**config.mk**
```make
export PLATFORM = asap7
export DESIGN_NAME = bellek_denetleyici_flat
export DESIGN_NICKNAME = d
export VERILOG_FILES = /design/src/rtl/bellek_denetleyici_pkg.sv /design/src/rtl/bellek_denetleyici_if.sv /design/src/rtl/bellek_denetleyici_bekleme_sayaci.sv /design/src/rtl/bellek_denetleyici.sv /design/src/flat_wrapper.sv
export SDC_FILE = /design/constraint.sdc
export NUM_CORES = 1
export LEC_CHECK = 0
export ABC_AREA = 1
export BUFFER_PORTS_ARGS = -buffer_cell BUFx2_ASAP7_75t_R
export CORE_UTILIZATION = 40
export CORNER = TC
export DETAILED_ROUTE_END_ITERATION = 6
export PLACE_DENSITY = 0.64
export RECOVER_POWER = 25
export SLEW_MARGIN = 30
export SYNTH_ARGS = -nofsm -noshare
export SYNTH_HDL_FRONTEND = slang
export SYNTH_SLANG_ARGS = --single-unit
```
**constraint.sdc**
```tcl
# times in ps, capacitances in fF
create_clock -name clk -period 313 [get_ports clk]
set_input_delay 93.9 -clock clk [delete_from_list [all_inputs] [get_ports clk]]
set_output_delay 93.9 -clock clk [all_outputs]
set_load 1 [all_outputs]
```
**src/rtl/bellek_denetleyici_pkg.sv**
```systemverilog
`default_nettype none
// ============================================================================
// Module      : bellek_denetleyici_pkg
// Description : Shared widths, main-memory base address and controller FSM
//               state encoding.
// Revision    : 1.0 - initial release
// ============================================================================
package bellek_denetleyici_pkg;

  localparam int VERI_BIT  = 32;
  localparam int ADRES_BIT = 32;
  localparam logic [ADRES_BIT-1:0] BELLEK_ADRES = 32'h8000_0000;

  typedef enum logic [1:0] {
    BOSTA     = 2'd0,
    OKU_BEKLE = 2'd1,
    YAZ       = 2'd2,
    YANIT     = 2'd3
  } durum_t;

  function automatic logic [ADRES_BIT-1:0] kelime_hizala(input logic [ADRES_BIT-1:0] adres);
    return {adres[ADRES_BIT-1:2], 2'b00};
  endfunction

endpackage
`default_nettype wire

```
**src/rtl/bellek_denetleyici_if.sv**
```systemverilog
`default_nettype none
// ============================================================================
// Module      : bellek_denetleyici_if
// Description : Core request/response bus plus main-memory port of the
//               memory controller.
// Revision    : 1.0 - initial release
// ============================================================================
interface bellek_denetleyici_if;
  import bellek_denetleyici_pkg::*;

  logic                 istek_gecerli;
  logic                 istek_hazir;
  logic [ADRES_BIT-1:0] istek_adres;
  logic                 istek_yaz;
  logic [VERI_BIT-1:0]  istek_veri;
  logic                 yanit_gecerli;
  logic [VERI_BIT-1:0]  yanit_veri;
  logic                 yanit_hata;
  logic [ADRES_BIT-1:0] bellek_adres;
  logic [VERI_BIT-1:0]  bellek_oku_veri;
  logic [VERI_BIT-1:0]  bellek_yaz_veri;
  logic                 bellek_yaz;

  // Controller side
  modport slave (
    input  istek_gecerli, istek_adres, istek_yaz, istek_veri, bellek_oku_veri,
    output istek_hazir, yanit_gecerli, yanit_veri, yanit_hata,
           bellek_adres, bellek_yaz_veri, bellek_yaz
  );

  // Core and memory side
  modport master (
    output istek_gecerli, istek_adres, istek_yaz, istek_veri, bellek_oku_veri,
    input  istek_hazir, yanit_gecerli, yanit_veri, yanit_hata,
           bellek_adres, bellek_yaz_veri, bellek_yaz
  );

endinterface
`default_nettype wire

```
**src/rtl/bellek_denetleyici_bekleme_sayaci.sv**
```systemverilog
`default_nettype none
// ============================================================================
// Module      : bekleme_sayaci
// Description : Loadable down-counter with a zero flag; stops at zero.
// Revision    : 1.0 - initial release
// ============================================================================
module bekleme_sayaci #(
  parameter int GENISLIK = 4
) (
  input  logic                clk,
  input  logic                rst,
  input  logic                yukle,
  input  logic [GENISLIK-1:0] yukle_deger,
  input  logic                azalt,
  output logic                sifir
);

  logic [GENISLIK-1:0] r_sayi;

  always_ff @(posedge clk or negedge rst) begin
    if (!rst) begin
      r_sayi <= '0;
    end else if (yukle) begin
      r_sayi <= yukle_deger;
    end else if (azalt && (r_sayi != '0)) begin
      r_sayi <= r_sayi - GENISLIK'(1);
    end
  end

  assign sifir = (r_sayi == '0);

endmodule
`default_nettype wire

```
**src/rtl/bellek_denetleyici.sv**
```systemverilog
`default_nettype none
// ============================================================================
// Module      : bellek_denetleyici
// Description : Single-outstanding-request controller between core and main
//               memory with fixed read latency. Define BELLEK_ADRES_DENETIM_EN
//               to enable the address range check and yanit_hata reporting.
// Revision    : 1.0 - initial release
// ============================================================================
module bellek_denetleyici
  import bellek_denetleyici_pkg::*;
#(
  parameter int unsigned    BEKLEME_CEVRIM = 2,
  parameter logic [31:0]    BELLEK_BOYUT   = 32'h0001_0000
) (
  input  logic              clk,
  input  logic              rst,
  bellek_denetleyici_if.slave bus
);

  localparam logic [3:0] c_SAYAC_YUKLE = 4'(BEKLEME_CEVRIM - 1);

  if ((BEKLEME_CEVRIM < 1) || (BEKLEME_CEVRIM > 15) || (BELLEK_BOYUT == 32'd0)) begin : g_parametre_denetim
    $error("bellek_denetleyici: BEKLEME_CEVRIM must be 1..15 and BELLEK_BOYUT non-zero");
  end

  durum_t               r_durum;
  durum_t               w_sonraki;
  logic [ADRES_BIT-1:0] r_adres;
  logic [VERI_BIT-1:0]  r_veri;
  logic [VERI_BIT-1:0]  r_yanit_veri;
  logic                 w_hazir;
  logic                 w_kabul;
  logic                 w_adres_hata;
  logic                 w_sayac_yukle;
  logic                 w_sayac_azalt;
  logic                 w_sayac_sifir;
  logic                 w_okuma_bitti;
  logic                 w_yanit_gecerli;
  logic                 w_bellek_yaz;

  assign w_hazir       = (r_durum == BOSTA);
  assign w_kabul       = bus.istek_gecerli & w_hazir;
  assign w_okuma_bitti = (r_durum == OKU_BEKLE) & w_sayac_sifir;

`ifdef BELLEK_ADRES_DENETIM_EN
  logic r_hata;

  assign w_adres_hata = (bus.istek_adres < BELLEK_ADRES) ||
                        ((bus.istek_adres - BELLEK_ADRES) >= BELLEK_BOYUT);

  always_ff @(posedge clk or negedge rst) begin
    if (!rst) begin
      r_hata <= 1'b0;
    end else if (w_kabul) begin
      r_hata <= w_adres_hata;
    end
  end

  assign bus.yanit_hata = w_yanit_gecerli & r_hata;
`else
  assign w_adres_hata   = 1'b0;
  assign bus.yanit_hata = 1'b0;
`endif

  bekleme_sayaci #(
    .GENISLIK (4)
  ) u_bekleme_sayaci (
    .clk         (clk),
    .rst         (rst),
    .yukle       (w_sayac_yukle),
    .yukle_deger (c_SAYAC_YUKLE),
    .azalt       (w_sayac_azalt),
    .sifir       (w_sayac_sifir)
  );

  always_ff @(posedge clk or negedge rst) begin
    if (!rst) begin
      r_durum <= BOSTA;
    end else begin
      r_durum <= w_sonraki;
    end
  end

  always_comb begin
    w_sonraki       = r_durum;
    w_sayac_yukle   = 1'b0;
    w_sayac_azalt   = 1'b0;
    w_yanit_gecerli = 1'b0;
    w_bellek_yaz    = 1'b0;
    case (r_durum)
      BOSTA: begin
        if (w_kabul) begin
          // Faulting addresses skip the memory entirely
          if (w_adres_hata) begin
            w_sonraki = YANIT;
          end else if (bus.istek_yaz) begin
            w_sonraki = YAZ;
          end else begin
            w_sonraki     = OKU_BEKLE;
            w_sayac_yukle = 1'b1;
          end
        end
      end
      OKU_BEKLE: begin
        if (w_sayac_sifir) begin
          w_sonraki = YANIT;
        end else begin
          w_sayac_azalt = 1'b1;
        end
      end
      YAZ: begin
        w_bellek_yaz = 1'b1;
        w_sonraki    = YANIT;
      end
      YANIT: begin
        w_yanit_gecerli = 1'b1;
        w_sonraki       = BOSTA;
      end
      default: begin
        w_sonraki = BOSTA;
      end
    endcase
  end

  always_ff @(posedge clk or negedge rst) begin
    if (!rst) begin
      r_adres      <= BELLEK_ADRES;
      r_veri       <= '0;
      r_yanit_veri <= '0;
    end else begin
      if (w_kabul) begin
        r_adres <= bus.istek_adres;
        r_veri  <= bus.istek_veri;
      end
      // Read data survives writes and idle cycles until the next read
      if (w_okuma_bitti) begin
        r_yanit_veri <= bus.bellek_oku_veri;
      end
    end
  end

  assign bus.istek_hazir     = w_hazir;
  assign bus.yanit_gecerli   = w_yanit_gecerli;
  assign bus.yanit_veri      = r_yanit_veri;
  assign bus.bellek_adres    = kelime_hizala(r_adres);
  assign bus.bellek_yaz_veri = r_veri;
  assign bus.bellek_yaz      = w_bellek_yaz;

endmodule
`default_nettype wire

```
**src/flat_wrapper.sv**
```systemverilog
// flat-port wrapper written by rule: the top's interface ports become plain ports
module bellek_denetleyici_flat import bellek_denetleyici_pkg::*;
#(
  parameter int unsigned    BEKLEME_CEVRIM = 2,
  parameter logic [31:0]    BELLEK_BOYUT   = 32'h0001_0000
)
  (clk, rst, bus_istek_gecerli, bus_istek_adres, bus_istek_yaz, bus_istek_veri, bus_bellek_oku_veri, bus_istek_hazir, bus_yanit_gecerli, bus_yanit_veri, bus_yanit_hata, bus_bellek_adres, bus_bellek_yaz_veri, bus_bellek_yaz);
  bellek_denetleyici_if bus_i ();
  input  logic clk;
  input  logic rst;
  input wire logic [$bits(bus_i.istek_gecerli)-1:0] bus_istek_gecerli;
  input wire logic [$bits(bus_i.istek_adres)-1:0] bus_istek_adres;
  input wire logic [$bits(bus_i.istek_yaz)-1:0] bus_istek_yaz;
  input wire logic [$bits(bus_i.istek_veri)-1:0] bus_istek_veri;
  input wire logic [$bits(bus_i.bellek_oku_veri)-1:0] bus_bellek_oku_veri;
  output wire logic [$bits(bus_i.istek_hazir)-1:0] bus_istek_hazir;
  output wire logic [$bits(bus_i.yanit_gecerli)-1:0] bus_yanit_gecerli;
  output wire logic [$bits(bus_i.yanit_veri)-1:0] bus_yanit_veri;
  output wire logic [$bits(bus_i.yanit_hata)-1:0] bus_yanit_hata;
  output wire logic [$bits(bus_i.bellek_adres)-1:0] bus_bellek_adres;
  output wire logic [$bits(bus_i.bellek_yaz_veri)-1:0] bus_bellek_yaz_veri;
  output wire logic [$bits(bus_i.bellek_yaz)-1:0] bus_bellek_yaz;
  assign bus_i.istek_gecerli = bus_istek_gecerli;
  assign bus_i.istek_adres = bus_istek_adres;
  assign bus_i.istek_yaz = bus_istek_yaz;
  assign bus_i.istek_veri = bus_istek_veri;
  assign bus_i.bellek_oku_veri = bus_bellek_oku_veri;
  assign bus_istek_hazir = bus_i.istek_hazir;
  assign bus_yanit_gecerli = bus_i.yanit_gecerli;
  assign bus_yanit_veri = bus_i.yanit_veri;
  assign bus_yanit_hata = bus_i.yanit_hata;
  assign bus_bellek_adres = bus_i.bellek_adres;
  assign bus_bellek_yaz_veri = bus_i.bellek_yaz_veri;
  assign bus_bellek_yaz = bus_i.bellek_yaz;
  bellek_denetleyici #(.BEKLEME_CEVRIM(BEKLEME_CEVRIM), .BELLEK_BOYUT(BELLEK_BOYUT)) u_core (.clk(clk), .rst(rst), .bus(bus_i));
endmodule
```
After elaboration in Yosys (flattened, before gate mapping) --
Index checks and enable logic that the tools add are counted.
Operators by class: equality and inequality tests 5, reductions and logical operators 6, div/mod/pow operators 0, shifts and indexed selects 0, mux-type cells 13, add/subtract/negate cells 1, $mul 0, magnitude comparators 0, bitwise gates (word level) 2
Operators by type and width (number):
- $mux 4 | 2
- $pmux 2 s4 | 1
- $mux 1 | 7
- $mux 2 | 3
- $eq 2x2->1 const B | 2
- $logic_not 4->1 | 1
- $reduce_bool 4->1 | 1
- $sub 4x1->4 const B | 1
- $and 1x1->1 | 2
- $eq 2x1->1 const B | 1
- $logic_not 2->1 | 1
- $ne 2x1->1 const B | 1
- $ne 2x2->1 const B | 1
- $reduce_and 2->1 | 1
- $reduce_bool 2->1 | 1
- $logic_and 1x1->1 | 1
Storage, ports and cells: bits in latches 0, word-level logic and storage cells 32, memories 0, output and inout bits 100, bits in registers 102, memory bits (writable) 0, bits in read-only memories 0, input bits 100

Longest topological paths before layout --
Gate-level depths: netlist (run 1).
word-level depth 6, depth in mapped cells 7, depth with buffers taken out 5

Hierarchy --
From an unflattened synthesis (run 1), not the netlist that was laid out.
Unflattened totals: cell total of the unflattened synthesis 567, area total of the unflattened synthesis 79.869 um^2
Modules (own cells, without submodules):
- bellek_denetleyici | area each 75.247 um^2, instances 1, cells each 532, sequential area each 36.392 um^2
- bekleme_sayaci | area each 4.622 um^2, instances 1, cells each 35, sequential area each 1.516 um^2

Worst setup path after synthesis (run 1) --
OpenSTA, ideal clock, no wires.
path kind reg-to-reg, from register u_core.u_bekleme_sayaci.r_sayi[0], to register u_core.r_yanit_veri[0], in the netlist u_core.bus.yanit_veri[0], setup slack 61.8 ps, clock period less this slack 251.2 ps, stages on the path, launching flop included 7, data required time 290.0 ps, arrival time 228.2 ps, cell sequence DFFASRHQNx1 -> NAND2x2 -> NOR2x2 -> NAND2x2 -> BUFx12f -> NAND2x2 -> NAND2x2
Between the ends: word-level cells in the longest chain between the ends 2
Ends and longest elaborated chain:
- from (decl) | line bellek_denetleyici_bekleme_sayaci.sv:18 | logic [GENISLIK-1:0] r_sayi;
- from (signal assigned) | line bellek_denetleyici_bekleme_sayaci.sv:24 | r_sayi <= yukle_deger;
- from (signal assigned) | line bellek_denetleyici_bekleme_sayaci.sv:26 | r_sayi <= r_sayi - GENISLIK'(1);
- $logic_not 4->1 | line bellek_denetleyici_bekleme_sayaci.sv:30 | assign sifir = (r_sayi == '0);
- $and 1x1->1 | line bellek_denetleyici.sv:43 | assign w_okuma_bitti = (r_durum == OKU_BEKLE) & w_sayac_sifir;
- to (signal assigned) | line bellek_denetleyici.sv:137 | r_yanit_veri <= bus.bellek_oku_veri;
- to (decl) | line bellek_denetleyici.sv:30 | logic [VERI_BIT-1:0] r_yanit_veri;
No other way between the ends. A chain may end at the register's enable or synchronous reset.

Worst setup path in the final report (run 1) --
from register u_core.r_durum[0], to output bus_yanit_gecerli
Between the ends: word-level cells in the longest chain between the ends 2
Ends and longest elaborated chain:
- from (decl) | line bellek_denetleyici.sv:26 | durum_t r_durum;
- from (signal assigned) | line bellek_denetleyici.sv:80 | r_durum <= w_sonraki;
- $eq 2x2->1 | line bellek_denetleyici.sv:90 | case (r_durum)
- $mux 1 | line bellek_denetleyici.sv:90
- to (decl) | line flat_wrapper.sv:17 | output wire logic [$bits(bus_i.yanit_gecerli)-1:0] bus_yanit_gecerli;
No other way between the ends.

==> results of run 1 <==
cell families after synthesis:
| logic type | Yosys count | share of synthesized area |
|---|---|---|
| AO/OA/AOI/OAI | 68 | 0.0834 |
| buffers and inverters | 130 | 0.0982 |
| flip-flops | 100 | 0.514 |
| other | 2 | 0.00119 |
| AND/OR/NAND/NOR | 184 | 0.303 |
worst paths after layout:
kind	start	endpoint	slack, ps	cells after the start
max	u_core.r_durum[0]$_DFFE_PN0P_	bus_yanit_gecerli	6	2
min	rst	u_core.bus.yanit_veri[29]$_DFFE_PN0P_	30	1
max reg2reg	u_core.r_durum[0]$_DFFE_PN0P_	u_core.bus.bellek_yaz_veri[4]$_DFFE_PN0P_	33	6
min reg2reg	u_core.bus.yanit_veri[4]$_DFFE_PN0P_	u_core.bus.yanit_veri[4]$_DFFE_PN0P_	71	3
max in group asynchronous	rst	u_core.bus.bellek_yaz_veri[4]$_DFFE_PN0P_	154	2
min in group clk	bus_istek_yaz	u_core.r_durum[0]$_DFFE_PN0P_	42	2
where the power goes:
group | total, µW | switching (µW) | internal, µW
Clock | 204 | 117 | 86.7
Combinational | 1130 | 623 | 505
Sequential | 761 | 118 | 642
Total | 2090 | 858 | 1230
cell type report:
| cell class | instances | area, µm² |
|---|---|---|
| flip-flops and latches | 100 | 37.9 |
| tie cells | 103 | 4.51 |
| fillers | 928 | 82.5 |
| repair buffers | 211 | 16.1 |
| well taps | 98 | 2.86 |
| clock buffers | 14 | 1.52 |
| clock inverters | 1 | 0.0729 |
| multi-input cells | 252 | 28.6 |
| inverters | 103 | 4.53 |
metrics by stage:
step           utilization  cells  cell area [µm²]
2_1_floorplan            -    585             78.2
3_3_place_gp         0.528    864             94.3
3_5_place_dp         0.528    864             94.3
4_1_cts              0.538    881             96.0
5_1_grt              0.538    882             96.1
6_report             0.538    882             96.1
sequential cells by signal, indices dropped and copies added (netlist names):
| name | count |
|---|---|
| u_core.u_bekleme_sayaci.r_sayi | 4 |
| u_core.r_adres | 30 |
| u_core.bus.yanit_veri | 32 |
| u_core.r_durum | 2 |
| u_core.bus.bellek_yaz_veri | 32 |
layer usage:
| layer | track usage | wire length (µm) | vias up |
|---|---|---|---|
| M1 | - | - | 1915 |
| M2 | 0.164 | 540 | 2578 |
| M3 | 0.136 | 650 | 319 |
| M4 | 0.0417 | 191 | 108 |
| M5 | 0.0410 | 120 | 0 |
| M6 | 0 | 0 | 0 |
| M7 | 0 | 0 | - |
timing repair:
action	in CTS	in global routing
resized for setup	0	3
pin swaps	0	0
setup buffers	2	1
setup endpoints to repair	2	2
placed cells by master, fill, tap and decap left out, drive strengths merged:
master and instances:
AND2 1, AO21 64, AOI21 2, AOI211 1, AOI22 1, BUF 225
DFFASRHQN 100, INV 104, NAND2 74, NAND3 32, NOR2 75, NOR3 2
TIEHI 100, TIELO 3
==> flow_summary.ini, run 1 <==
[cts]
cts_buffer_depth = 2
ctsHoldBuffers = 0
clock-sinks = 100
htreeDepth = 3
cts_buffers = 9
tritoncts = built
cts_root_buf = BUFx4
clock_latency_ps = 65
cts.clk_slew.worst_paths_ps = 28

[worst_hold_path]
hold_class = primary input to async pin

[setup_path]
path_cells = NOR2x1 > BUFx2
crit_buf_inv = 1
end_kind = primary output
worstPathArrival_ps = 213
critical_path.slowest_cell = DFFASRHQNx1
crit_type = register to primary output
slowest_delay_ps = 89
path_delay_family = flip-flops
cp-start-kind = register
crit_required_ps = 219
path_max_fanout = 5

[detailed_routing]
first_pass_iters = 3
drcViolationCount = 0
drt_iter0_drc = 113
avgViaCountPerCell = 5.58
vias = 4920
ant_nets = 0
wirelength_um = 1500
wl_per_cell_um = 1.70

[die]
die_y_um = 15.6
io_pins = 200
row_count = 49
start_util = 0.413
coreArea_um2 = 179
dieArea_um2 = 243
dieWidth_um = 15.6

[final_layout]
n_antenna_cell = 0
nNetsFinal = 880
syn2layout_area_growth_pct = 30.3
drive_gt1_frac = 0.375

[placement]
dp_hpwl_um = 1180
gp_congestion = 0.559
portBuffers = 194
pre_cts_ws_ps = 35.7

[yosys]
synth-seq-area-share = 0.514
netlist_top_cells_count = 102 x INVx1, 100 x DFFASRHQNx1, 72 x NOR2x1
synthFlopType = DFFASRHQNx1
avgSynthCellArea_um2 = 0.152
synth_seq_cells = 100
async_reset_ff_frac = 1.00
synth_area_leaders = DFFASRHQNx1 51%, NAND2x2 12%, NOR2x1 8.5%
synth_largest_area_cell = DFFASRHQNx1
yosysUniqueCellTypes = 20
syn_inst = 484
yosysMostFrequentCell = INVx1
synth_top_cell_area_share = 0.514
yosysWarnings = 1
synth_area_um2 = 73.8

[global_routing]
grt_overflow = 0
grt_pass1_vias = 4918
grt_use_total = 0.0766
grt_max_degree = 38
grt_pass1_wl_um = 2410

[timing]
rsz0062_at_grt = true
fmaxAchievable_mhz = 3250
final.period_utilization = 0.982
setup_violations = 0
maxSlewViolCount = 0
period_minus_slack_ps = 307
hold_violations = 0
holdWs_ps = 29.5
setup_slack_ps = 5.68
relSlewSlack = 0.453
finClkSkew_ps = 3.96
worst_pin_slew_ps = 175
fin_tns_setup_ps = 0

[power_and_ir_drop]
powerDensity_nw_per_um2 = 21800
ir_worst_vdd_mv = 5.83
p_leak_uw = 0.0586
power_uw = 2090

[outcome]
outcome = finished, final reports clean

[run]
drv_cap = 0
No activity file was read; power rests on OpenSTA's default activity.
==> run 2: changes to the inputs <==
--- a/config.mk
+++ b/config.mk
@@ -9,6 +9,7 @@
 export BUFFER_PORTS_ARGS = -buffer_cell BUFx2_ASAP7_75t_R
 export CORE_UTILIZATION = 40
 export CORNER = TC
+export CTS_BUF_LIST = BUFx2_ASAP7_75t_R BUFx4_ASAP7_75t_R BUFx8_ASAP7_75t_R
 export DETAILED_ROUTE_END_ITERATION = 6
 export PLACE_DENSITY = 0.64
 export RECOVER_POWER = 25
==> flow_summary.ini, run 2 (same netlist as run 1, synthesis figures left out) <==
[power_and_ir_drop]
pwr-share-seq = 0.366
p_clk_frac = 0.092
p_int_uw = 1220
p_leak_uw = 0.0583
switching_share = 0.413
comb_power_share = 0.542
switchingPower_uw = 858
powerDensity_nw_per_um2 = 21700
ir_worst_vdd_mv = 5.80

[cts]
ctsHoldBuffers = 0
tritoncts = built
clock_latency_ps = 65
cts_root_buf = BUFx4
cts_buffer_depth = 2
htreeDepth = 3
cts_buffers = 9
clock-sinks = 100
cts.clk_slew.worst_paths_ps = 28

[outcome]
outcome = finished, final reports clean

[timing]
finClkSkew_ps = 3.92
fmaxAchievable_mhz = 3260
setup_slack_ps = 5.85
hold_violations = 0
maxSlewViolCount = 0
rsz0062_at_grt = true
worst_pin_slew_ps = 173
period_minus_slack_ps = 307
setup_violations = 0
holdWs_ps = 29.5
final.period_utilization = 0.981
relSlewSlack = 0.459

[die]
start_util = 0.413
io_pins = 200
dieWidth_um = 15.6
dieArea_um2 = 243
coreArea_um2 = 179
die_y_um = 15.6
row_count = 49

[setup_path]
cp-start-kind = register
path_max_fanout = 5
reg2reg_to = u_core.bus.bellek_yaz_veri[4]$_DFFE_PN0P_
critical_path.slowest_cell = DFFASRHQNx1
r2r_slack_ps = 33
r2r-start = u_core.r_durum[0]$_DFFE_PN0P_
worstPathArrival_ps = 213
rr_worst_depth = 6
crit_type = register to primary output
crit_required_ps = 219
path_cells = NOR2x1 > BUFx2
slowest_delay_ps = 88
end_kind = primary output

[detailed_routing]
wl_per_cell_um = 1.70
ant_nets = 0
vias = 4953
wirelength_um = 1500
drcViolationCount = 0
first_pass_iters = 3
avgViaCountPerCell = 5.62
drt_iter0_drc = 113

[global_routing]
grt_overflow = 0
grt_max_degree = 38
grt_pass1_vias = 4918
grt_pass1_wl_um = 2410
grt_use_total = 0.0766

[placement]
portBuffers = 194
gp_congestion = 0.559
dp_hpwl_um = 1180
pre_cts_ws_ps = 35.7

[final_layout]
nNetsFinal = 880
syn2layout_area_growth_pct = 30.1
drive_gt1_frac = 0.375
final_common_cell = BUFx2
final_cell_mix = 200 x BUFx2, 101 x INVx1, 100 x DFFASRHQNx1, 100 x TIEHIx1, 72 x NOR2x1
n_antenna_cell = 0
fill_cells = 930

[worst_hold_path]
hold_class = primary input to async pin

[run]
drv_cap = 0
run 2: worst max path at each step:
| stage | start | end | slack [ps] | cells after the start |
|---|---|---|---|---|
| final | u_core.r_durum[0]$_DFFE_PN0P_ | bus_yanit_gecerli | 6 | 2 |
| after global placement | u_core.u_bekleme_sayaci.r_sayi[0]$_DFFE_PN0P_ | u_core.bus.yanit_veri[9]$_DFFE_PN0P_ | 41 | 6 |
| after detailed placement | u_core.u_bekleme_sayaci.r_sayi[0]$_DFFE_PN0P_ | u_core.bus.yanit_veri[13]$_DFFE_PN0P_ | 36 | 6 |
| after CTS | u_core.r_durum[0]$_DFFE_PN0P_ | bus_bellek_yaz | 0.3 | 3 |
| after global routing | u_core.r_durum[0]$_DFFE_PN0P_ | bus_yanit_gecerli | -3 | 2 |
| after floorplan | u_core.u_bekleme_sayaci.r_sayi[0]$_DFFE_PN0P_ | u_core.bus.yanit_veri[0]$_DFFE_PN0P_ | 62 | 6 |
run 2: area by class of cell:
type	count	area, µm²	area share
Clock inverter	2	0.131	0.00137
Timing Repair Buffer	211	16.1	0.168
Multi-Input combinational cell	252	28.6	0.298
Sequential cell	100	37.9	0.395
Inverter	103	4.53	0.0473
Tap cell	98	2.86	0.0298
Clock buffer	13	1.31	0.0137
Tie cell	103	4.51	0.0470
run 2: metrics by stage:
step,area (µm²),utilization,cells,setup TNS (ps),total power (µW)
6_report,95.9,0.537,882,0,2080
5_1_grt,95.9,0.537,882,-3.09,2170
4_1_cts,95.9,0.537,881,0,2100
3_5_place_dp,94.3,0.528,864,0,1900
3_3_place_gp,94.3,0.528,864,0,1880
2_1_floorplan,78.2,-,585,0,1610
run 2: metal layers:
layer  GRT usage  wire, µm  vias to the layer above
M7             0         0                        -
M2         0.164       537                     2595
M1             -         -                     1915
M5        0.0410       121                        0
M4        0.0417       192                      107
M6             0         0                        0
M3         0.136       651                      336
run 2: critical path, delay by kind of cell (launching register included):
kind | cells | cell delay (ps)
buffers and inverters | 1 | 29
and+or+nand+nor | 1 | 30
DFF | 1 | 88
run 2: repair_timing:
item / in CTS / in global routing
hold endpoints to repair: 0 / 0
setup buffers: 2 / 1
gates resized for setup: 0 / 2
setup endpoints to repair: 2 / 2
run 2: power groups by stage:
stage / logic, µW / clock network, µW / registers, µW
detailed placement: 1130 / 0 / 774
global placement: 1110 / 0 / 771
floorplan: 852 / 0 / 753
finish: 1130 / 191 / 761
global route: 1190 / 206 / 772
CTS: 1140 / 196 / 761
==> run 3: changes to the inputs <==
--- a/config.mk
+++ b/config.mk
@@ -7,13 +7,15 @@
 export LEC_CHECK = 0
 export ABC_AREA = 1
 export BUFFER_PORTS_ARGS = -buffer_cell BUFx2_ASAP7_75t_R
-export CORE_UTILIZATION = 40
+export CELL_PAD_IN_SITES_DETAIL_PLACEMENT = 2
+export CELL_PAD_IN_SITES_GLOBAL_PLACEMENT = 2
+export CORE_UTILIZATION = 34
 export CORNER = TC
 export CTS_BUF_LIST = BUFx2_ASAP7_75t_R BUFx4_ASAP7_75t_R BUFx8_ASAP7_75t_R
 export DETAILED_ROUTE_END_ITERATION = 6
-export PLACE_DENSITY = 0.64
+export PLACE_DENSITY = 0.81
 export RECOVER_POWER = 25
-export SLEW_MARGIN = 30
+export SLEW_MARGIN = 5
 export SYNTH_ARGS = -nofsm -noshare
 export SYNTH_HDL_FRONTEND = slang
 export SYNTH_SLANG_ARGS = --single-unit
==> flow_summary.ini, run 3 (same netlist as run 1, synthesis figures left out) <==
[detailed_routing]
first_pass_iters = 2
vias = 5056
wl_per_cell_um = 1.98
wirelength_um = 1760
ant_nets = 0
avgViaCountPerCell = 5.67
drt_iter0_drc = 105
drcViolationCount = 0

[placement]
dp_hpwl_um = 1390
portBuffers = 194
dp.cells = 870
gp_congestion = 0.526

[final_layout]
final_common_cell = BUFx2
fill_cells = 1400
syn2layout_area_growth_pct = 30.3
n_antenna_cell = 0
drive_gt1_frac = 0.374
stdcell_count = 891
multi_input_area_um2 = 28.6
regArea_um2 = 37.9
final_cell_mix = 196 x BUFx2, 101 x INVx1, 100 x DFFASRHQNx1, 100 x TIEHIx1, 72 x NOR2x1
nNetsFinal = 878

[timing]
holdWs_ps = 40.3
final.period_utilization = 0.963
hold_violations = 0
worst_pin_slew_ps = 205
maxSlewViolCount = 0
finClkSkew_ps = 3.93
setup_violations = 0
rsz0062_at_grt = true
period_minus_slack_ps = 301
fmaxAchievable_mhz = 3320
relSlewSlack = 0.360

[outcome]
outcome = finished, final reports clean

[setup_path]
path_cells = AND2x4 > BUFx2
slowest_delay_ps = 85
worstPathArrival_ps = 208
crit_buf_inv = 1
r2r_slack_ps = 33
cp.depth = 2
cp-start-kind = register
rr_worst_depth = 7
path_max_fanout = 5
path_delay_family = flip-flops
crit_required_ps = 219
crit_type = register to primary output
critical_path.slowest_cell = DFFASRHQNx1
end_kind = primary output

[worst_hold_path]
hold_class = primary input to async pin

[power_and_ir_drop]
ir_worst_vdd_mv = 6.52
powerDensity_nw_per_um2 = 21900
switchingPower_uw = 885
p_clk_frac = 0.100
switching_share = 0.420
pwr-share-seq = 0.361
p_int_uw = 1220
p_leak_uw = 0.0577
comb_power_share = 0.539

[global_routing]
grt_pass1_wl_um = 2770
grt_use_total = 0.0779
grt_overflow = 0
grt_max_degree = 54
grt_pass1_vias = 5421

[cts]
tritoncts = built
cts_buffer_depth = 2
htreeDepth = 3
clock_latency_ps = 66
cts_buffers = 9
clock-sinks = 100
cts_root_buf = BUFx4
cts.clk_slew.worst_paths_ps = 31

[die]
die_y_um = 16.7
coreArea_um2 = 214
dieWidth_um = 16.7
row_count = 54
dieArea_um2 = 280
start_util = 0.344
io_pins = 200

[run]
drv_cap = 0
run 3: cell count changes in the layout (fill, tap and decap cells not counted), sizes merged:
cell / previous run / this run
BUF: 224 / 220
INV: 105 / 108
run 3: repair_timing:
action | CTS | global route
hold buffers | 0 | 0
resized for setup | 0 | 2
endpoints found under the hold margin | 0 | 0
setup buffers | 4 | 1
endpoints found under the setup margin | 3 | 2
run 3: worst reg2reg max path, delay by kind of cell (launching register included):
family                 cells  stage delay (ps)
and+or+nand+nor            3               91
buffers and inverters      4              106
DFF                        1               78
run 3: layout make-up:
cell class	count	area share
flip-flops and latches	100	0.395
clock buffers	11	0.0132
well taps	108	0.0328
clock inverters	5	0.00440
inverters	103	0.0472
multi-input cells	252	0.297
tie cells	103	0.0469
repair buffers	209	0.164
run 3: worst paths after layout:
check	from	endpoint
worst max-delay path	u_core.r_durum[0]$_DFFE_PN0P_	bus_istek_hazir
worst min-delay path	rst	u_core.r_adres[3]$_DFFE_PN0P_
worst max register to register	u_core.r_durum[1]$_DFFE_PN0P_	u_core.bus.yanit_veri[13]$_DFFE_PN0P_
worst min register to register	u_core.bus.yanit_veri[5]$_DFFE_PN0P_	u_core.bus.yanit_veri[5]$_DFFE_PN0P_
max in group asynchronous	rst	u_core.bus.bellek_yaz_veri[2]$_DFFE_PN0P_
min in group clk	bus_istek_veri[19]	u_core.bus.bellek_yaz_veri[19]$_DFFE_PN0P_
run 3: through the flow:
step	utilization	total power, µW	setup TNS, ps	instance area, µm²	worst slack [ps]
after global routing	0.449	2210	-0.812	96.1	-0.812
after global placement	0.439	1880	0	94.0	48.6
after detailed placement	0.439	1910	0	94.0	43.3
after CTS	0.449	2130	0	96.1	3.78
after floorplan	-	1610	0	78.2	61.8
final	0.449	2110	0	96.1	11.6
run 3: power by group through the flow:
stage | registers, µW | logic [µW] | clock network, µW
3_5_place_dp | 777 | 1130 | 0
3_3_place_gp | 771 | 1110 | 0
2_1_floorplan | 753 | 852 | 0
6_report | 760 | 1140 | 211
4_1_cts | 762 | 1150 | 217
5_1_grt | 773 | 1210 | 228
run 3: layer usage:
layer | vias up | wire length, µm | global-route usage
M1 | 1912 | - | -
M2 | 2711 | 564 | 0.143
M3 | 280 | 889 | 0.163
M4 | 153 | 163 | 0.0337
M5 | 0 | 147 | 0.0428
M6 | 0 | 0 | 0
M7 | - | 0 | 0
